==> src/rtl/arb_pkg.sv <==
// Shared types and constants for the memory-port arbiter.
// Used by mem_port_arbiter and arb_pick; optional macro ARB_ROUND_ROBIN_EN affects only the top.
package arb_pkg;

   typedef enum logic {
      ARB  = 1'b0,
      HOLD = 1'b1
   } state_e;

   localparam int REQ_IF  = 0;
   localparam int REQ_LS  = 1;
   localparam int REQ_EX  = 2;
   localparam int NUM_REQ = 3;

endpackage

==> src/rtl/arb_pick.sv <==
// Combinational grant picker: first eligible requester in the given priority order wins.
module arb_pick
   import arb_pkg::*;
(
   input  logic [NUM_REQ-1:0] elig,
   input  logic [1:0]         ord0,
   input  logic [1:0]         ord1,
   input  logic [1:0]         ord2,
   output logic [NUM_REQ-1:0] gnt
);

   always_comb begin
      gnt = '0;
      if (elig[ord0])      gnt[ord0] = 1'b1;
      else if (elig[ord1]) gnt[ord1] = 1'b1;
      else if (elig[ord2]) gnt[ord2] = 1'b1;
   end

endmodule

==> src/rtl/mem_port_arbiter.sv <==
// Three-way arbiter for the shared 16-bit memory port with locked sequences and starvation promotion.
// Define ARB_ROUND_ROBIN_EN for round-robin ordering in the ARB state (default: fixed 1 > 0 > 2).
module mem_port_arbiter
   import arb_pkg::*;
#(
   parameter int MAX_WAIT = 8,
   parameter int CNT_W    = 8
) (
   input  logic        clk,
   input  logic        rst_n,
   input  logic [2:0]  req,
   input  logic [2:0]  lock,
   input  logic [2:0]  we,
   input  logic [2:0]  byte_half,
   input  logic [47:0] addr,
   input  logic [47:0] wdata,
   output logic [2:0]  gnt,
   output logic [2:0]  rvalid,
   output logic [15:0] rdata,
   output logic [15:0] mem_addr,
   output logic [15:0] mem_in,
   output logic        mem_we,
   output logic        mem_byte_half,
   input  logic [15:0] mem_out
);

   state_e             state_q, state_d;
   logic [1:0]         owner_q, owner_d;
   logic [CNT_W-1:0]   wait_cnt_q, wait_cnt_d;
   logic [2:0]         rvalid_q, rvalid_d;
   logic [15:0]        rdata_q, rdata_d;
   logic [2:0]         gnt_o, pick_gnt;
   logic [1:0]         ord0, ord1, ord2;
   logic               promote;

   assign promote = (wait_cnt_q == CNT_W'(MAX_WAIT));

`ifdef ARB_ROUND_ROBIN_EN
   logic [1:0] ptr_q, ptr_d;
   logic [1:0] b0, b1, b2;

   always_comb begin
      b0 = ptr_q;
      b1 = (ptr_q == 2'd2) ? 2'd0 : ptr_q + 2'd1;
      b2 = (b1 == 2'd2) ? 2'd0 : b1 + 2'd1;
      ord0 = b0;
      ord1 = b1;
      ord2 = b2;
      // Promotion puts requester 2 first, the others keep their pointer order.
      if (promote) begin
         ord0 = 2'd2;
         if (b0 == 2'd2) begin
            ord1 = b1;
            ord2 = b2;
         end else if (b1 == 2'd2) begin
            ord1 = b0;
            ord2 = b2;
         end else begin
            ord1 = b0;
            ord2 = b1;
         end
      end
   end

   always_comb begin
      ptr_d = ptr_q;
      if (state_q == ARB) begin
         if (gnt_o[0])      ptr_d = 2'd1;
         else if (gnt_o[1]) ptr_d = 2'd2;
         else if (gnt_o[2]) ptr_d = 2'd0;
      end
   end

   always_ff @(posedge clk) begin
      if (!rst_n) ptr_q <= 2'd0;
      else        ptr_q <= ptr_d;
   end
`else
   always_comb begin
      ord0 = promote ? 2'd2 : 2'd1;
      ord1 = promote ? 2'd1 : 2'd0;
      ord2 = promote ? 2'd0 : 2'd2;
   end
`endif

   arb_pick u_pick (
      .elig (req),
      .ord0 (ord0),
      .ord1 (ord1),
      .ord2 (ord2),
      .gnt  (pick_gnt)
   );

   always_comb begin
      gnt_o   = '0;
      state_d = state_q;
      owner_d = owner_q;
      if (state_q == ARB) begin
         gnt_o = pick_gnt;
         for (int i = 1; i < NUM_REQ; i++) begin
            if (pick_gnt[i] && lock[i]) begin
               state_d = HOLD;
               owner_d = 2'(i);
            end
         end
      end else begin
         if (req[owner_q]) gnt_o[owner_q] = 1'b1;
         if (!(req[owner_q] && lock[owner_q])) state_d = ARB;
      end
      if (!rst_n) gnt_o = '0;
   end

   assign gnt = gnt_o;

   always_comb begin
      mem_addr      = '0;
      mem_in        = '0;
      mem_we        = 1'b0;
      mem_byte_half = 1'b1;
      for (int i = 0; i < NUM_REQ; i++) begin
         if (gnt_o[i]) begin
            mem_addr      = addr[16*i +: 16];
            mem_in        = wdata[16*i +: 16];
            mem_we        = we[i];
            mem_byte_half = byte_half[i];
         end
      end
   end

   always_comb begin
      rvalid_d   = gnt_o & ~we;
      rdata_d    = (|rvalid_d) ? mem_out : rdata_q;
      wait_cnt_d = wait_cnt_q;
      if (!req[REQ_EX] || gnt_o[REQ_EX])
         wait_cnt_d = '0;
      else if (wait_cnt_q < CNT_W'(MAX_WAIT))
         wait_cnt_d = wait_cnt_q + 1'b1;
   end

   always_ff @(posedge clk) begin
      if (!rst_n) begin
         state_q    <= ARB;
         owner_q    <= 2'd0;
         wait_cnt_q <= '0;
         rvalid_q   <= '0;
         rdata_q    <= '0;
      end else begin
         state_q    <= state_d;
         owner_q    <= owner_d;
         wait_cnt_q <= wait_cnt_d;
         rvalid_q   <= rvalid_d;
         rdata_q    <= rdata_d;
      end
   end

   assign rvalid = rvalid_q;
   assign rdata  = rdata_q;

endmodule

==> config.mk <==
export PLATFORM = ihp-sg13g2
export DESIGN_NAME = mem_port_arbiter
export DESIGN_NICKNAME = d
export VERILOG_FILES = /design/src/rtl/arb_pkg.sv /design/src/rtl/arb_pick.sv /design/src/rtl/mem_port_arbiter.sv
export SDC_FILE = /design/constraint.sdc
export NUM_CORES = 1
export LEC_CHECK = 0
export BUFFER_PORTS_ARGS = -buffer_cell sg13g2_buf_2
export CORE_MARGIN = 17
export CORE_UTILIZATION = 35
export CTS_BUF_LIST = sg13g2_buf_16
export CTS_CLUSTER_DIAMETER = 150
export DETAILED_ROUTE_END_ITERATION = 10
export PLACE_DENSITY = 0.8
export SKIP_LAST_GASP = 1
export SLEW_MARGIN = 20
export SYNTH_ARGS = -nofsm -noshare
export SYNTH_HDL_FRONTEND = slang
export SYNTH_SLANG_ARGS = --single-unit
==> constraint.sdc <==
create_clock -name clk -period 1.5 [get_ports clk]
set_input_delay 0.075 -clock clk [delete_from_list [all_inputs] [get_ports clk]]
set_output_delay 0.075 -clock clk [all_outputs]
set_load 0.02 [all_outputs]
[Word level (Yosys, flattened, before mapping)]
Cells that the tools add are included.
Cells by class
  add/subtract/negate cells: 1
  order comparisons: 9
  equal/unequal tests: 1
  muxes and demuxes: 45
  bitwise logic cells: 4
  reduce and logical (&&, ||, !) cells: 13
Operators with widths (count)
  $mux W16: 6
  $mux W1: 20
  $mux W3: 6
  $bmux W1 S2: 5
  $lt A2 B3 Y1 const B: 3
  $add A8 B1 Y8 const B: 1
  $demux W1 S2: 4
  $eq A8 B4 Y1 const B: 1
  $lt A8 B4 Y1 const B: 1
  $mux W2: 4
  $logic_and A1 B1 Y1: 7
  $ge A2 B1 Y1 const B: 3
  $and A3 B3 Y3: 1
  $lt A1 B3 Y1 const B: 1
  $not A3 Y3: 1
  $reduce_or A3 Y1: 1
  $not A1 Y1: 2
  $reduce_and A2 Y1: 1
  $reduce_bool A2 Y1: 1
  $reduce_or A2 Y1: 1
  $ge A1 B1 Y1 const B: 1
  $logic_not A1 Y1: 1
  $logic_or A1 B1 Y1: 1
Word-level totals
  flip-flop bits (word level): 30
  input bits: 126
  output and inout port bits: 56

[Depth between registers and ports, before layout]
Gate-level depths: netlist (run 1).
  word-level depth: 14
  gate-level depth with buffers: 9
  gate-level depth less buffers: 5

[Cells and area by module]
Synthesis (run 1) repeated with hierarchy kept, for this count alone.
Unflattened totals
  cells, all modules: 275
  area, all modules: 4150.0 sq um
Modules (own cells, without submodules)
  mem_port_arbiter: instances 1, cells each 246, area each 3870.7 sq um, sequential area each 1469.7 sq um
  arb_pick: instances 1, cells each 29, area each 279.3 sq um, sequential area each 0.0 sq um

[Worst setup path after synthesis (run 1)]
No wires, ideal clock.
  path kind: reg2reg
  from: register wait_cnt_q[4]
  to: register rdata_q[15], in the netlist rdata[15]
  arrival: 1.372 ns
  required time: 1.378 ns
  setup slack: 0.006 ns
  stages on the path, launching flop included: 9
  path buffers: 3
  clock period less this slack: 1.494 ns
  cells stage by stage: dfrbpq_1 -> nor4_2 -> nand4_1 -> a21o_1 -> buf_4 -> a221oi_1 -> buf_4 -> buf_8 -> mux2_1
On the way
  cells in the longest elaborated chain, start to end: 13
Ends and longest elaborated chain
  start: declaration: RTL line mem_port_arbiter.sv:29  | logic [CNT_W-1:0] wait_cnt_q, wait_cnt_d;
  start signal: assignment: RTL line mem_port_arbiter.sv:150  | wait_cnt_q <= wait_cnt_d;
  $eq A8 B4 Y1 (*): RTL line mem_port_arbiter.sv:36  | assign promote = (wait_cnt_q == CNT_W'(MAX_WAIT));
  $mux W2: RTL line mem_port_arbiter.sv:82  | ord2 = promote ? 2'd0 : 2'd2;
  $lt A2 B3 Y1 (implied by the code) or $ge A2 B1 Y1 (tied branches): RTL line arb_pick.sv:16  | else if (elig[ord2]) gnt[ord2] = 1'b1;
  $logic_and A1 B1 Y1 (implied by the code): RTL line arb_pick.sv:16
  $mux W1 (implied by the code): RTL line arb_pick.sv:16
  $demux W1 S2: RTL line arb_pick.sv:16
  $mux W3: RTL line arb_pick.sv:16
  $mux W3: RTL line arb_pick.sv:15  | else if (elig[ord1]) gnt[ord1] = 1'b1;
  $mux W3 (*): RTL line arb_pick.sv:14  | if (elig[ord0]) gnt[ord0] = 1'b1;
  $mux W3 (*): RTL line mem_port_arbiter.sv:98  | if (state_q == ARB) begin
  $mux W3 (*): RTL line mem_port_arbiter.sv:110  | if (!rst_n) gnt_o = '0;
  $and A3 B3 Y3 (*): RTL line mem_port_arbiter.sv:131  | rvalid_d = gnt_o & ~we;
  $reduce_or A3 Y1 (*): RTL line mem_port_arbiter.sv:132  | rdata_d = (|rvalid_d) ? mem_out : rdata_q;
  end signal: assignment: RTL line mem_port_arbiter.sv:152  | rdata_q <= rdata_d;
  end: declaration: RTL line mem_port_arbiter.sv:31  | logic [15:0] rdata_q, rdata_d;
Every way passes the cells marked *; elsewhere a longest branch is shown, timed or not. The select of a mux whose other input is x is not followed.
A chain may end at the register's enable or synchronous reset.

[Worst setup path in the final report (run 1)]
  from: register wait_cnt_q[4]
  to: output mem_in[14]
On the way
  cells in the longest elaborated chain, start to end: 14
Ends and longest elaborated chain
  $eq A8 B4 Y1 (*): RTL line mem_port_arbiter.sv:36
  $mux W2: RTL line mem_port_arbiter.sv:82
  $lt A2 B3 Y1 (implied by the code) or $ge A2 B1 Y1 (tied branches): RTL line arb_pick.sv:16
  $logic_and A1 B1 Y1 (implied by the code): RTL line arb_pick.sv:16
  $mux W1 (implied by the code): RTL line arb_pick.sv:16
  $demux W1 S2: RTL line arb_pick.sv:16
  $mux W3: RTL line arb_pick.sv:16
  $mux W3: RTL line arb_pick.sv:15
  $mux W3 (*): RTL line arb_pick.sv:14
  $mux W3 (*): RTL line mem_port_arbiter.sv:98
  $mux W3 (*): RTL line mem_port_arbiter.sv:110
  $mux W16 (2 in series): RTL line mem_port_arbiter.sv:121  | if (gnt_o[i]) begin
  $mux W16 (*): RTL line mem_port_arbiter.sv:121
  end: declaration: RTL line mem_port_arbiter.sv:21  | output logic [15:0] mem_in,
Marked as above.

==> report_table.html, run 1 <==
<table>
<tr><th>Metric</th><th>Value</th></tr>
<tr><th colspan="2">Power</th></tr>
<tr><td>Pwr Density</td><td>454 nW/µm²</td></tr>
<tr><td>Leak pwr</td><td>282 nW</td></tr>
<tr><td>Comb pwr share</td><td>between 10% and 20%</td></tr>
<tr><td>Sequential share of power</td><td>41.1%</td></tr>
<tr><td>Power Internal</td><td>2.29 mW</td></tr>
<tr><td>Fraction of power consumed by the clock network</td><td>41.0%</td></tr>
<tr><td>Switching power summed over all nets</td><td>0.554 mW</td></tr>
<tr><td>Switching share of power</td><td>19.5%</td></tr>
<tr><td>Worst ir drop on vdd</td><td>between 5 and 6 mV</td></tr>
<tr><td>Overall Power</td><td>2.85 mW</td></tr>
<tr><th colspan="2">Logic synthesis</th></tr>
<tr><td>Most common cell in the netlist</td><td>sg13g2_nand2_1</td></tr>
<tr><td>Count of different cell masters after synthesis</td><td>29</td></tr>
<tr><td>Part of the Yosys area used for sequential elements</td><td>41.0%</td></tr>
<tr><td>Post-synthesis instance total</td><td>248</td></tr>
<tr><td>Ranking of synthesized cells by instance count</td><td>70 x sg13g2_nand2_1, 33 x sg13g2_a22oi_1, 30 x sg13g2_dfrbpq_1</td></tr>
<tr><td>Synthesis-stage register bit count</td><td>30</td></tr>
<tr><td>Main area contributors after synthesis</td><td>sg13g2_dfrbpq_1 41%, sg13g2_nand2_1 14%, sg13g2_a22oi_1 10%, sg13g2_mux2_1 8.1%, sg13g2_and2_1 6.3%</td></tr>
<tr><td>Cell accounting for the most synthesized area</td><td>sg13g2_dfrbpq_1</td></tr>
<tr><td>Ys Warns</td><td>1</td></tr>
<tr><td>Fraction of synthesized cell area taken by the top area cell type</td><td>41.0%</td></tr>
<tr><td>Mean cell area of the mapped netlist</td><td>about 14 µm²</td></tr>
<tr><td>Synthesized area</td><td>about 3600 µm²</td></tr>
<tr><td>Most frequently used flop master after synthesis</td><td>sg13g2_dfrbpq_1</td></tr>
<tr><th colspan="2">Critical path</th></tr>
<tr><td>Buffers plus inverters on the worst setup path</td><td>4</td></tr>
<tr><td>Path type of the worst setup path</td><td>register to output port</td></tr>
<tr><td>CP arrival</td><td>1510 ps</td></tr>
<tr><td>Slowest Stage Delay on Critical Path</td><td>between 200 and 250 ps</td></tr>
<tr><td>Critical Path End Type</td><td>output port</td></tr>
<tr><td>Slowest stage cell, crit path</td><td>sg13g2_nand4_1</td></tr>
<tr><td>Critical path data required time</td><td>1420 ps</td></tr>
<tr><td>Maximum net fanout on the critical path</td><td>8</td></tr>
<tr><td>Worst-path cell chain</td><td>nor4_2 &gt; nand4_1 &gt; buf_2 &gt; a21o_2 &gt; buf_8 &gt; buf_4 &gt; a22oi_1 &gt; nand2_1 &gt; buf_2</td></tr>
<tr><td>CP most frequent cell</td><td>sg13g2_buf_2</td></tr>
<tr><td>Cell class contributing the biggest share of worst-path delay</td><td>simple AND/OR/NAND/NOR gates</td></tr>
<tr><td>Startpoint type of the worst setup path</td><td>register</td></tr>
<tr><th colspan="2">Routing</th></tr>
<tr><td>Detailed-routing wirelength on Metal2</td><td>7.17 mm</td></tr>
<tr><td>Antenna violation net count after detailed routing</td><td>0</td></tr>
<tr><td>Post-DR vias/cell</td><td>5.13</td></tr>
<tr><td>Number of search-and-repair iterations in the first detailed-routing pass</td><td>4</td></tr>
<tr><td>Final wirelength</td><td>roughly 12 mm</td></tr>
<tr><td>Wirelength per Cell</td><td>25.1 µm</td></tr>
<tr><td>Length of routed Metal3 wiring</td><td>4.73 mm</td></tr>
<tr><td>Initial DRC Count</td><td>131</td></tr>
<tr><td>Total number of vias</td><td>2532</td></tr>
<tr><td>Drc violations</td><td>0</td></tr>
<tr><td>Wire length on Metal4</td><td>472 µm</td></tr>
<tr><th colspan="2">Clock tree</th></tr>
<tr><td>Count of hold buffers inserted by post-cts repair</td><td>0</td></tr>
<tr><td>Clock tree from TritonCTS</td><td>done</td></tr>
<tr><td>Clock root buffer</td><td>sg13g2_buf_16</td></tr>
<tr><td>Clk Latency, worst-skew pair</td><td>160 ps</td></tr>
<tr><td>H-Tree Level Count</td><td>3</td></tr>
<tr><td>Clock-pin slew on the worst setup and hold paths</td><td>20 ps</td></tr>
<tr><td>Total CTS buffers</td><td>9</td></tr>
<tr><td>Worst-case clock buffer depth</td><td>2</td></tr>
<tr><td>Clock Sink Count</td><td>30</td></tr>
<tr><th colspan="2">Floorplan</th></tr>
<tr><td>Overall die area</td><td>18300 µm²</td></tr>
<tr><td>Number of core rows</td><td>26</td></tr>
<tr><td>Core area</td><td>9910 µm²</td></tr>
<tr><td>I/O pin count</td><td>approximately 180</td></tr>
<tr><td>Number of tap instances</td><td>0</td></tr>
<tr><td>Starting density of the core</td><td>36.2%</td></tr>
<tr><td>Die width</td><td>135 µm</td></tr>
<tr><td>Die height</td><td>135 µm</td></tr>
<tr><th colspan="2">Global route</th></tr>
<tr><td>Number of global-route vias before repair</td><td>2577</td></tr>
<tr><td>GRT Resource Usage Total</td><td>between 8 and 9%</td></tr>
<tr><td>Wire length of the first global-routing pass</td><td>17.4 mm</td></tr>
<tr><td>Remaining global-route overflow</td><td>0</td></tr>
<tr><td>Number of antenna violations at the first check in global routing</td><td>0</td></tr>
<tr><td>Pin count of the biggest net entering global routing</td><td>9</td></tr>
<tr><th colspan="2">Placement</th></tr>
<tr><td>Routability cong.</td><td>0.533</td></tr>
<tr><td>Post-DP HPWL</td><td>between 10 and 15 mm</td></tr>
<tr><td>Number of placed instances with taps included</td><td>466</td></tr>
<tr><td>Total of buffers placed on input and output ports</td><td>between 150 and 200</td></tr>
<tr><th colspan="2">Timing</th></tr>
<tr><td>Minimum clock period</td><td>about 1600 ps</td></tr>
<tr><td>Unrepaired setup endpoints after global routing</td><td>yes</td></tr>
<tr><td>Final worst clock skew</td><td>2.07 ps</td></tr>
<tr><td>Slew headroom</td><td>91.9%</td></tr>
<tr><td>PnR worst setup slack</td><td>-88.4 ps</td></tr>
<tr><td>Final count of hold timing violations</td><td>0</td></tr>
<tr><td>Final number of setup-violating endpoints</td><td>48</td></tr>
<tr><td>Portion of the clock cycle consumed by the worst path in the final layout</td><td>106%</td></tr>
<tr><td>Slew at the pin with the worst max-slew slack</td><td>203 ps</td></tr>
<tr><td>Worst hold slack</td><td>108 ps</td></tr>
<tr><td>Max-fanout violation count</td><td>0</td></tr>
<tr><td>Max-slew violation count</td><td>0</td></tr>
<tr><td>Maximum clock frequency</td><td>0.630 GHz</td></tr>
<tr><th colspan="2">Layout</th></tr>
<tr><td>Area Growth Syn to Fin</td><td>74.8%</td></tr>
<tr><td>Diodes inserted</td><td>0</td></tr>
<tr><td>Sequential Area</td><td>1470 µm²</td></tr>
<tr><td>Final std cells w/o fill</td><td>494</td></tr>
<tr><td># nets final</td><td>620</td></tr>
<tr><td>Fill cell instance count of the final layout</td><td>530</td></tr>
<tr><td>Area taken by multi-input logic gates</td><td>1910 µm²</td></tr>
<tr><td>Share of layout cells above drive strength 1</td><td>44.1%</td></tr>
<tr><th colspan="2">Worst hold path</th></tr>
<tr><td>HP Class</td><td>input pin to register</td></tr>
<tr><th colspan="2">Outcome</th></tr>
<tr><td>Failing checks</td><td>negative setup slack</td></tr>
<tr><td>Result of the run</td><td>complete, but fails checks</td></tr>
<tr><th colspan="2">Run</th></tr>
<tr><td>Max capacitance violation total</td><td>0</td></tr>
</table>
## power groups by stage
stage               combinational (mW)  sequential, mW  clock [mW]
floorplan                        0.206            1.20           0
global placement                 0.455            1.18           0
detailed placement               0.463            1.18           0
CTS                              0.471            1.17        1.18
global route                     0.548            1.18        1.22
finish                           0.510            1.17        1.17
## metrics by stage
stage | setup TNS [ps] | area [µm²] | setup slack, ps | util, %
final | -2510 | 6260 | -88.4 | 63.2
after global routing | -6820 | 6260 | -175 | 63.2
after CTS | -3.94 | 6000 | -3.94 | 60.6
after detailed placement | 0 | 5510 | 17.5 | 55.6
after global placement | 0 | 5510 | 58.4 | 55.6
after floorplan | 0 | 3790 | 6.12 | -
## logic make-up after synthesis
family	synth area share (%)
flops	41.0
xor+xnor	1.22
other cells	0.203
mux	8.11
compound gates	15.6
simple gates	28.1
buf+inv	5.73
## routing by layer
layer	vias up	part of all wire, %	track usage (%)
Metal5	-	0	0
Metal4	0	3.8	0.103
Metal3	93	38	12.1
Metal2	1096	58	23.5
Metal1	1343	-	-
## final timing paths
kind,start,end,slack (ps),depth (start not counted)
max reg2reg,wait_cnt_q[4]$_SDFFE_PP0N_,rdata[8]$_SDFFE_PN0P_,-60,8
min reg2reg,wait_cnt_q[5]$_SDFFE_PP0N_,wait_cnt_q[5]$_SDFFE_PP0N_,280,1
min,we[0],rvalid[0]$_SDFF_PN0_,110,3
max,wait_cnt_q[4]$_SDFFE_PP0N_,mem_in[14],-90,9
## cell usage in the layout (no fill, tap or decap), drive strengths merged
cell type / instances
nand3: 3
nor4: 2
and3: 1
tiehi: 30
a21oi: 5
a21o: 5
nand3b: 2
dfrbpq: 30
and2: 25
nor2b: 3
nor3: 4
inv: 11
buf: 232
xnor2: 2
o21ai: 2
nand4: 2
mux2: 16
a22oi: 33
nand2b: 3
a221oi: 5
nor2: 4
or2: 2
nand2: 70
xor2: 1
and4: 1
## registers in the layout, indices dropped and copies added, names as in the netlist
signal / cells
rvalid: 3
owner_q: 2
wait_cnt_q: 8
rdata: 16
state_q: 1
## cell type report
class,count,share of cell area (%)
flip-flops and latches,30,23.5
clock buffers,9,6.52
tie cells,30,3.48
clock inverters,2,0.174
repair buffers,223,35.1
inverters,9,0.782
multi-input cells,191,30.5
## worst reg2reg max path, delay by kind of cell, from the launching register on
kind                   cells  stage delay (ps)
AND/OR/NAND/NOR            2              400
buffers and inverters      3              410
flip-flops                 1              180
AO/OA/AOI/OAI              2              310
multiplexers               1              150
## what timing repair did
item                                    4_1_cts  5_1_grt
pin swaps                                     4       38
setup buffers                                 6       11
resized for setup                            12       26
endpoints found under the setup margin       33       52
(Power assumes the default switching activity.)
==> run 2, diff against run 1 <==
--- a/config.mk
+++ b/config.mk
@@ -11,9 +11,10 @@
 export CTS_BUF_LIST = sg13g2_buf_16
 export CTS_CLUSTER_DIAMETER = 150
 export DETAILED_ROUTE_END_ITERATION = 10
-export PLACE_DENSITY = 0.8
+export PLACE_DENSITY = 0.76
 export SKIP_LAST_GASP = 1
 export SLEW_MARGIN = 20
 export SYNTH_ARGS = -nofsm -noshare
 export SYNTH_HDL_FRONTEND = slang
+export SYNTH_HIERARCHICAL = 1
 export SYNTH_SLANG_ARGS = --single-unit
==> report_table.html, run 2 <==
<table>
<tr><th>Metric</th><th>Value</th></tr>
<tr><th colspan="2">Layout</th></tr>
<tr><td>End-of-flow core utilization</td><td>64.3% (+1.1 points)</td></tr>
<tr><td>Fill cell instance count of the final layout</td><td>607 (+15%)</td></tr>
<tr><td>Final std cells w/o fill</td><td>569 (+15%)</td></tr>
<tr><td>Most common library cell in the layout ignoring fill and taps</td><td>sg13g2_buf_2</td></tr>
<tr><td>Area Growth Syn to Fin</td><td>77.8%</td></tr>
<tr><td># nets final</td><td>695 (+12%)</td></tr>
<tr><td>Number of flip-flops under the largest register name</td><td>16 (unchanged)</td></tr>
<tr><td>Diodes inserted</td><td>0 (unchanged)</td></tr>
<tr><td>Share of layout cells above drive strength 1</td><td>43.2% (-0.90 points)</td></tr>
<tr><td>Most used cells in the layout excluding fill and tap cells</td><td>185 x sg13g2_buf_2, 48 x sg13g2_buf_1, 40 x sg13g2_o21ai_1</td></tr>
<tr><td>Post-route design area</td><td>7380 µm² (+18%)</td></tr>
<tr><th colspan="2">Critical path</th></tr>
<tr><td>CP most frequent cell</td><td>sg13g2_buf_8</td></tr>
<tr><td>Critical path data required time</td><td>1420 ps (about the same)</td></tr>
<tr><td>Maximum net fanout on the critical path</td><td>8 (unchanged)</td></tr>
<tr><td>Worst-path cell chain</td><td>or4_1 &gt; nor4_2 &gt; buf_8 &gt; buf_1 &gt; buf_8 &gt; a22oi_1 &gt; a221oi_1 &gt; nand2b_1 &gt; o21ai_1 &gt; and2_2 &gt; buf_8 &gt; buf_16 &gt; a22oi_1 &gt; o21ai_1 &gt; buf_2</td></tr>
<tr><td>Slowest Stage Delay on Critical Path</td><td>220 ps (about the same)</td></tr>
<tr><td>Path type of the worst setup path</td><td>register to output port</td></tr>
<tr><td>Buffers plus inverters on the worst setup path</td><td>6 (+2)</td></tr>
<tr><td>Worst setup slack for register-to-register paths</td><td>-610 ps (-550 ps)</td></tr>
<tr><td>Critical Path End Type</td><td>output port</td></tr>
<tr><td>Slowest stage cell, crit path</td><td>sg13g2_or4_1</td></tr>
<tr><td>Startpoint type of the worst setup path</td><td>register</td></tr>
<tr><td>Cell class contributing the biggest share of worst-path delay</td><td>simple AND/OR/NAND/NOR gates</td></tr>
<tr><td>CP arrival</td><td>2100 ps (+590 ps)</td></tr>
<tr><th colspan="2">Timing</th></tr>
<tr><td>Minimum clock period</td><td>2170 ps (+583 ps)</td></tr>
<tr><td>Final number of setup-violating endpoints</td><td>67 (+40%)</td></tr>
<tr><td>Slew at the pin with the worst max-slew slack</td><td>187 ps (-16.5 ps)</td></tr>
<tr><td>Max-fanout violation count</td><td>0 (unchanged)</td></tr>
<tr><td>Maximum clock frequency</td><td>0.460 GHz (-27%)</td></tr>
<tr><td>Max-slew violation count</td><td>0 (unchanged)</td></tr>
<tr><td>Portion of the clock cycle consumed by the worst path in the final layout</td><td>145% (+39 points)</td></tr>
<tr><td>Unrepaired setup endpoints after global routing</td><td>yes</td></tr>
<tr><td>Slew headroom</td><td>92.6% (+0.66 points)</td></tr>
<tr><td>Final count of hold timing violations</td><td>0 (unchanged)</td></tr>
<tr><td>Final worst clock skew</td><td>3.48 ps (+1.41 ps)</td></tr>
<tr><td>PnR worst setup slack</td><td>-672 ps (-583 ps)</td></tr>
<tr><td>Final setup TNS</td><td>-35560 ps (-33050 ps)</td></tr>
<tr><th colspan="2">Routing</th></tr>
<tr><td>Antenna violation net count after detailed routing</td><td>0 (unchanged)</td></tr>
<tr><td>Initial DRC Count</td><td>184 (+40%)</td></tr>
<tr><td>Drc violations</td><td>0 (unchanged)</td></tr>
<tr><td>Number of search-and-repair iterations in the first detailed-routing pass</td><td>4 (unchanged)</td></tr>
<tr><td>Final wirelength</td><td>14.3 mm (+15%)</td></tr>
<tr><td>Post-DR vias/cell</td><td>5.30 (+3.5%)</td></tr>
<tr><td>Wirelength per Cell</td><td>25.1 µm (+0.11%)</td></tr>
<tr><td>Total number of vias</td><td>3018 (+19%)</td></tr>
<tr><th colspan="2">Placement</th></tr>
<tr><td>Number of placed instances with taps included</td><td>533 (+14%)</td></tr>
<tr><td>Total of buffers placed on input and output ports</td><td>181 (unchanged)</td></tr>
<tr><td>Dpl cell area</td><td>6330 µm² (+15%)</td></tr>
<tr><td>DP Worst Slack</td><td>-531 ps (-549 ps)</td></tr>
<tr><td>Routability cong.</td><td>0.578 (+8.4%)</td></tr>
<tr><td>Post-DP HPWL</td><td>11.5 mm (+11%)</td></tr>
<tr><th colspan="2">Logic synthesis</th></tr>
<tr><td>Cell accounting for the most synthesized area</td><td>sg13g2_dfrbpq_1</td></tr>
<tr><td>Synthesis-stage register bit count</td><td>30 (unchanged)</td></tr>
<tr><td>Part of the Yosys area used for sequential elements</td><td>35.4% (-5.6 points)</td></tr>
<tr><td>Post-synthesis instance total</td><td>275 (+11%)</td></tr>
<tr><td>Main area contributors after synthesis</td><td>sg13g2_dfrbpq_1 35%, sg13g2_a22oi_1 9.4%, sg13g2_o21ai_1 8.7%, sg13g2_buf_16 7.7%, sg13g2_mux2_1 7.4%</td></tr>
<tr><td>Ranking of synthesized cells by instance count</td><td>40 x sg13g2_o21ai_1, 38 x sg13g2_nand2_1, 36 x sg13g2_a22oi_1</td></tr>
<tr><td>Most common cell in the netlist</td><td>sg13g2_o21ai_1</td></tr>
<tr><td>Most frequently used flop master after synthesis</td><td>sg13g2_dfrbpq_1</td></tr>
<tr><td>Mean cell area of the mapped netlist</td><td>15.1 µm² (+4.5%)</td></tr>
<tr><td>Ys Warns</td><td>4 (+3)</td></tr>
<tr><td>Fraction of synthesized cell area taken by the top area cell type</td><td>35.4% (-5.6 points)</td></tr>
<tr><td>Count of different cell masters after synthesis</td><td>35 (+21%)</td></tr>
<tr><td>Synthesized area</td><td>4150 µm² (+16%)</td></tr>
<tr><th colspan="2">Clock tree</th></tr>
<tr><td>Clock root buffer</td><td>sg13g2_buf_16</td></tr>
<tr><td>Clock Sink Count</td><td>30 (unchanged)</td></tr>
<tr><td>Total CTS buffers</td><td>9 (unchanged)</td></tr>
<tr><td>Worst-case clock buffer depth</td><td>2 (unchanged)</td></tr>
<tr><td>Clock-pin slew on the worst setup and hold paths</td><td>20 ps (about the same)</td></tr>
<tr><td>H-Tree Level Count</td><td>3 (unchanged)</td></tr>
<tr><td>Clk Latency, worst-skew pair</td><td>160 ps (about the same)</td></tr>
<tr><td>Clock tree from TritonCTS</td><td>done</td></tr>
<tr><th colspan="2">Floorplan</th></tr>
<tr><td>I/O pin count</td><td>182 (unchanged)</td></tr>
<tr><td>Overall die area</td><td>20400 µm² (+12%)</td></tr>
<tr><td>Die width</td><td>143 µm (+5.7%)</td></tr>
<tr><td>Core area</td><td>11500 µm² (+16%)</td></tr>
<tr><td>Die height</td><td>143 µm (+5.7%)</td></tr>
<tr><td>Number of tap instances</td><td>0 (unchanged)</td></tr>
<tr><td>Starting density of the core</td><td>36.2% (about the same)</td></tr>
<tr><td>Number of core rows</td><td>28 (+7.7%)</td></tr>
<tr><th colspan="2">Global route</th></tr>
<tr><td>Remaining global-route overflow</td><td>0 (unchanged)</td></tr>
<tr><td>GRT Resource Usage Total</td><td>8.80% (+0.19 points)</td></tr>
<tr><td>Wire length of the first global-routing pass</td><td>20.0 mm (+15%)</td></tr>
<tr><td>Number of antenna violations at the first check in global routing</td><td>0 (unchanged)</td></tr>
<tr><td>Metal2 usage</td><td>25.5% (+1.9 points)</td></tr>
<tr><td>Pin count of the biggest net entering global routing</td><td>9 (unchanged)</td></tr>
<tr><td>Number of global-route vias before repair</td><td>2953 (+15%)</td></tr>
<tr><td>Highest-utilization routing layer at the global route stage</td><td>Metal2</td></tr>
<tr><td>Global routing Metal3 resource utilization</td><td>11.4% (-0.75 points)</td></tr>
<tr><td>Global-route track usage on Metal4</td><td>0% (-0.10 points)</td></tr>
<tr><th colspan="2">Power</th></tr>
<tr><td>Worst ir drop on vdd</td><td>10.2 mV (+80%)</td></tr>
<tr><td>Leak pwr</td><td>326 nW (+16%)</td></tr>
<tr><td>Pwr Density</td><td>396 nW/µm² (-13%)</td></tr>
<tr><th colspan="2">Worst hold path</th></tr>
<tr><td>HP Class</td><td>input pin to register</td></tr>
<tr><th colspan="2">Outcome</th></tr>
<tr><td>Result of the run</td><td>complete, but fails checks</td></tr>
<tr><td>Failing checks</td><td>negative setup slack</td></tr>
<tr><th colspan="2">Run</th></tr>
<tr><td>Max capacitance violation total</td><td>0 (unchanged)</td></tr>
</table>
## run 2: kinds of logic after synthesis
| kind of cell | share of synthesized area [%] |
|---|---|
| AND/OR/NAND/NOR | 21.6 |
| buffers and inverters | 12.5 |
| XOR/XNOR | 1.05 |
| multiplexers | 7.43 |
| other | 0.350 |
| AO/OA/AOI/OAI | 21.7 |
| flip-flops | 35.4 |
## run 2: area by class of cell
class / count / area [µm²] / area share (%)
timing repair buffer: 266 / 2930 / 39.7
multi-input combinational: 213 / 2200 / 29.9
sequential: 30 / 1470 / 19.9
clock buffer: 9 / 408 / 5.53
tie: 38 / 276 / 3.74
inverter: 11 / 78.0 / 1.06
clock inverter: 2 / 10.9 / 0.147
## run 2: timing repair
item / CTS / global route
hold buffers: 0 / 0
setup buffers: 26 / 5
pin swaps: 33 / 24
gates cloned: 0 / 0
setup endpoints to repair: 67 / 67
gates resized for setup: 39 / 5
## run 2: stage by stage
stage,total power [mW],hold slack (ps)
2_1_floorplan,1.44,149
3_3_place_gp,1.68,264
3_5_place_dp,1.69,264
4_1_cts,2.93,91.3
5_1_grt,3.02,93.5
6_report,2.92,106
## run 2: final timing paths
check	start	to	depth (start not counted)
max reg2reg	wait_cnt_q[7]$_SDFFE_PP0N_	rdata[0]$_SDFFE_PN0P_	16
min	mem_out[5]	rdata[5]$_SDFFE_PN0P_	2
max	wait_cnt_q[7]$_SDFFE_PP0N_	mem_addr[13]	15
min reg2reg	wait_cnt_q[4]$_SDFFE_PP0N_	wait_cnt_q[4]$_SDFFE_PP0N_	2
## run 2: worst register-to-register path: cells and delay by family, from the launching register on
family / cells / stage delay [ps]
flops: 1 / 180
simple gates: 3 / 470
compound gates: 5 / 490
buf+inv: 7 / 710
mux: 1 / 150
## run 2: power by group
group          internal (mW)  switching, mW
Sequential              1.15         0.0172
Combinational          0.325          0.265
Clock                  0.873          0.296
## run 2: metal layers
layer / share of wire [%] / routed length [µm]
Metal2: 62 / 8810
Metal3: 33 / 4700
Metal4: 5.3 / 759
Metal5: 0 / 0
==> run 3, diff against run 2 <==
--- a/config.mk
+++ b/config.mk
@@ -6,7 +6,7 @@
 export NUM_CORES = 1
 export LEC_CHECK = 0
 export BUFFER_PORTS_ARGS = -buffer_cell sg13g2_buf_2
-export CORE_MARGIN = 17
+export CORE_MARGIN = 20
 export CORE_UTILIZATION = 35
 export CTS_BUF_LIST = sg13g2_buf_16
 export CTS_CLUSTER_DIAMETER = 150
==> constraint.sdc (replaced) <==
create_clock -name clk -period 1.9 [get_ports clk]
set_input_delay 0.095 -clock clk [delete_from_list [all_inputs] [get_ports clk]]
set_output_delay 0.095 -clock clk [all_outputs]
set_load 0.02 [all_outputs]
==> report_table.html, run 3 (same netlist as run 2, synthesis figures left out) <==
<table>
<tr><th>Metric</th><th>Value</th></tr>
<tr><th colspan="2">Outcome</th></tr>
<tr><td>Result of the run</td><td>complete, but fails checks</td></tr>
<tr><td>Failing checks</td><td>negative setup slack</td></tr>
<tr><th colspan="2">Worst hold path</th></tr>
<tr><td>Worst hold path depth</td><td>2 (unchanged)</td></tr>
<tr><td>HP Class</td><td>input pin to register</td></tr>
<tr><td>Endpoint of the worst hold path</td><td>rvalid[2]$_SDFF_PN0_</td></tr>
<tr><td>Critical hold path startpoint</td><td>we[2]</td></tr>
<tr><th colspan="2">Layout</th></tr>
<tr><td>Final std cells w/o fill</td><td>551 (-3.2%)</td></tr>
<tr><td>Most common library cell in the layout ignoring fill and taps</td><td>sg13g2_buf_2</td></tr>
<tr><td>Most used cells in the layout excluding fill and tap cells</td><td>190 x sg13g2_buf_2, 40 x sg13g2_o21ai_1, 38 x sg13g2_nand2_1</td></tr>
<tr><td>Share of layout cells above drive strength 1</td><td>43.4% (+0.14 points)</td></tr>
<tr><td># nets final</td><td>677 (-2.6%)</td></tr>
<tr><td>Number of flip-flops under the largest register name</td><td>16 (unchanged)</td></tr>
<tr><td>Diodes inserted</td><td>0 (unchanged)</td></tr>
<tr><td>Area Growth Syn to Fin</td><td>68.9%</td></tr>
<tr><td>End-of-flow core utilization</td><td>61.1% (-3.2 points)</td></tr>
<tr><td>Post-route design area</td><td>7010 µm² (-5.0%)</td></tr>
<tr><th colspan="2">Clock tree</th></tr>
<tr><td>H-Tree Level Count</td><td>3 (unchanged)</td></tr>
<tr><td>Clock tree from TritonCTS</td><td>done</td></tr>
<tr><td>Worst-case clock buffer depth</td><td>2 (unchanged)</td></tr>
<tr><td>Clock-pin slew on the worst setup and hold paths</td><td>20 ps (about the same)</td></tr>
<tr><td>Clk Latency, worst-skew pair</td><td>160 ps (about the same)</td></tr>
<tr><td>Count of hold buffers inserted by post-cts repair</td><td>0 (unchanged)</td></tr>
<tr><td>Clock Sink Count</td><td>30 (unchanged)</td></tr>
<tr><td>Total CTS buffers</td><td>9 (unchanged)</td></tr>
<tr><td>Clock root buffer</td><td>sg13g2_buf_16</td></tr>
<tr><th colspan="2">Floorplan</th></tr>
<tr><td>Starting density of the core</td><td>36.2% (unchanged)</td></tr>
<tr><td>Core area</td><td>11500 µm² (unchanged)</td></tr>
<tr><td>Number of core rows</td><td>28 (unchanged)</td></tr>
<tr><td>I/O pin count</td><td>182 (unchanged)</td></tr>
<tr><td>Overall die area</td><td>22200 µm² (+8.6%)</td></tr>
<tr><td>Number of tap instances</td><td>0 (unchanged)</td></tr>
<tr><td>Die height</td><td>149 µm (+4.2%)</td></tr>
<tr><td>Die width</td><td>149 µm (+4.2%)</td></tr>
<tr><th colspan="2">Placement</th></tr>
<tr><td>Total of buffers placed on input and output ports</td><td>181 (unchanged)</td></tr>
<tr><td>Routability cong.</td><td>0.615 (+6.3%)</td></tr>
<tr><td>Post-DP HPWL</td><td>11.8 mm (+2.3%)</td></tr>
<tr><td>Dpl cell area</td><td>6210 µm² (-1.9%)</td></tr>
<tr><td>Number of placed instances with taps included</td><td>524 (-1.7%)</td></tr>
<tr><th colspan="2">Critical path</th></tr>
<tr><td>Worst setup slack for register-to-register paths</td><td>-240 ps (+370 ps)</td></tr>
<tr><td>Slowest stage cell, crit path</td><td>sg13g2_or4_1</td></tr>
<tr><td>Register-to-Register Path Depth</td><td>16 (unchanged)</td></tr>
<tr><td>CP most frequent cell</td><td>sg13g2_o21ai_1</td></tr>
<tr><td>Reg2Reg Launch Point</td><td>wait_cnt_q[7]$_SDFFE_PP0N_</td></tr>
<tr><td>R2r endpoint</td><td>rdata[5]$_SDFFE_PN0P_</td></tr>
<tr><td>Launch point of the worst path</td><td>wait_cnt_q[7]$_SDFFE_PP0N_</td></tr>
<tr><td>Critical path data required time</td><td>1800 ps (+380 ps)</td></tr>
<tr><td>CP arrival</td><td>2080 ps (-20 ps)</td></tr>
<tr><td>Slowest Stage Delay on Critical Path</td><td>220 ps (about the same)</td></tr>
<tr><td>Buffers plus inverters on the worst setup path</td><td>5 (-1)</td></tr>
<tr><td>Worst-path cell chain</td><td>or4_1 &gt; nor4_2 &gt; buf_4 &gt; inv_4 &gt; o21ai_1 &gt; nand4_1 &gt; a221oi_1 &gt; nand2b_1 &gt; o21ai_1 &gt; and4_1 &gt; buf_8 &gt; buf_8 &gt; a22oi_1 &gt; o21ai_1 &gt; buf_2</td></tr>
<tr><td>Path type of the worst setup path</td><td>register to output port</td></tr>
<tr><td>Startpoint type of the worst setup path</td><td>register</td></tr>
<tr><td>Cell class contributing the biggest share of worst-path delay</td><td>simple AND/OR/NAND/NOR gates</td></tr>
<tr><td>Critical Path End Type</td><td>output port</td></tr>
<tr><td>Maximum net fanout on the critical path</td><td>8 (unchanged)</td></tr>
<tr><th colspan="2">Global route</th></tr>
<tr><td>Number of global-route vias before repair</td><td>2952 (-0.034%)</td></tr>
<tr><td>GRT Resource Usage Total</td><td>8.37% (-0.43 points)</td></tr>
<tr><td>Remaining global-route overflow</td><td>0 (unchanged)</td></tr>
<tr><td>Number of antenna violations at the first check in global routing</td><td>0 (unchanged)</td></tr>
<tr><td>Pin count of the biggest net entering global routing</td><td>9 (unchanged)</td></tr>
<tr><td>Wire length of the first global-routing pass</td><td>20.5 mm (+2.9%)</td></tr>
<tr><th colspan="2">Timing</th></tr>
<tr><td>Worst hold slack</td><td>91.4 ps (-14.5 ps)</td></tr>
<tr><td>Final count of hold timing violations</td><td>0 (unchanged)</td></tr>
<tr><td>Max-fanout violation count</td><td>0 (unchanged)</td></tr>
<tr><td>Maximum clock frequency</td><td>0.460 GHz</td></tr>
<tr><td>Slew at the pin with the worst max-slew slack</td><td>225 ps (+37.9 ps)</td></tr>
<tr><td>Max-slew violation count</td><td>0 (unchanged)</td></tr>
<tr><td>Minimum clock period</td><td>between 2000 and 2500 ps</td></tr>
<tr><td>Portion of the clock cycle consumed by the worst path in the final layout</td><td>114%</td></tr>
<tr><td>Final worst clock skew</td><td>3.20 ps (-0.282 ps)</td></tr>
<tr><td>Unrepaired setup endpoints after global routing</td><td>yes</td></tr>
<tr><td>Final setup TNS</td><td>-11990 ps (+23580 ps)</td></tr>
<tr><td>PnR worst setup slack</td><td>-275 ps (+396 ps)</td></tr>
<tr><td>Final number of setup-violating endpoints</td><td>51 (-24%)</td></tr>
<tr><td>Slew headroom</td><td>91.0% (-1.5 points)</td></tr>
<tr><th colspan="2">Power</th></tr>
<tr><td>Leak pwr</td><td>338 nW (+3.8%)</td></tr>
<tr><td>Switching power summed over all nets</td><td>0.446 mW (-23%)</td></tr>
<tr><td>Power Internal</td><td>1.83 mW (-22%)</td></tr>
<tr><td>Worst ir drop on vdd</td><td>5.18 mV (-49%)</td></tr>
<tr><td>Sequential share of power</td><td>40.5% (+0.7 points)</td></tr>
<tr><td>Comb pwr share</td><td>19.1% (-1.1 points)</td></tr>
<tr><td>Pwr Density</td><td>324 nW/µm² (-18%)</td></tr>
<tr><td>Switching share of power</td><td>19.6% (-0.17 points)</td></tr>
<tr><td>Fraction of power consumed by the clock network</td><td>40.4% (+0.4 points)</td></tr>
<tr><th colspan="2">Routing</th></tr>
<tr><td>Antenna violation net count after detailed routing</td><td>0 (unchanged)</td></tr>
<tr><td>Drc violations</td><td>0 (unchanged)</td></tr>
<tr><td>Length of routed Metal3 wiring</td><td>5.08 mm (+8.1%)</td></tr>
<tr><td>Final wirelength</td><td>14.1 mm (-1.4%)</td></tr>
<tr><td>Initial DRC Count</td><td>186 (+1.1%)</td></tr>
<tr><td>Number of search-and-repair iterations in the first detailed-routing pass</td><td>4 (unchanged)</td></tr>
<tr><td>Top layer reached by signal wires</td><td>Metal4</td></tr>
<tr><td>Post-DR vias/cell</td><td>5.30 (about the same)</td></tr>
<tr><td>Detailed-routing wirelength on Metal2</td><td>8.34 mm (-5.3%)</td></tr>
<tr><td>Wirelength per Cell</td><td>25.5 µm (+1.9%)</td></tr>
<tr><td>Wire length on Metal4</td><td>658 µm (-13%)</td></tr>
<tr><td>Total number of vias</td><td>2920 (-3.2%)</td></tr>
<tr><th colspan="2">Run</th></tr>
<tr><td>Max capacitance violation total</td><td>0 (unchanged)</td></tr>
</table>
==> run 3: changes by cell type in the layout (fill, tap and decap cells not counted), sizes merged <==
cell | before | now
buf | 275 | 257
==> run 3: worst max-delay path by stage <==
stage / cells after the start / slack [ps] / end
after global placement: 15 / -100 / rdata[9]$_SDFFE_PN0P_
after floorplan: 13 / -130 / mem_addr[10]
after CTS: 15 / -210 / mem_addr[7]
after detailed placement: 15 / -120 / rdata[12]$_SDFFE_PN0P_
final: 15 / -280 / mem_in[0]
after global routing: 15 / -410 / mem_in[0]
==> run 3: per-layer routing <==
layer | global-route usage [%] | vias to the layer above
Metal2 | 23.4 | 1288
Metal5 | 0 | -
Metal1 | - | 1520
Metal3 | 11.6 | 112
Metal4 | 0 | 0
==> run 3: layout make-up <==
cell class	instances	area, µm²
clock buffer	9	408
clock inverter	2	10.9
fill	637	4470
inverter	11	81.6
multi-input combinational	213	2200
sequential	30	1470
tie	38	276
timing repair buffer	248	2570
==> run 3: stage by stage <==
| stage | worst slack, ps | power, mW |
|---|---|---|
| 2_1_floorplan | -132 | 1.14 |
| 3_3_place_gp | -96.9 | 1.32 |
| 3_5_place_dp | -116 | 1.33 |
| 4_1_cts | -207 | 2.28 |
| 5_1_grt | -410 | 2.35 |
| 6_report | -275 | 2.27 |
==> run 3: power by group through the flow <==
| stage | Sequential (mW) | Clock, mW | Combinational (mW) |
|---|---|---|---|
| after floorplan | 0.941 | 0 | 0.197 |
| after global placement | 0.924 | 0 | 0.397 |
| after detailed placement | 0.926 | 0 | 0.403 |
| after CTS | 0.920 | 0.934 | 0.424 |
| after global routing | 0.923 | 0.956 | 0.469 |
| final | 0.920 | 0.918 | 0.435 |
==> run 3: repair_timing <==
action	CTS	global route
setup endpoints to repair	52	55
hold endpoints to repair	0	0
setup buffers	16	11
pin swaps	17	26
gates resized for setup	25	16
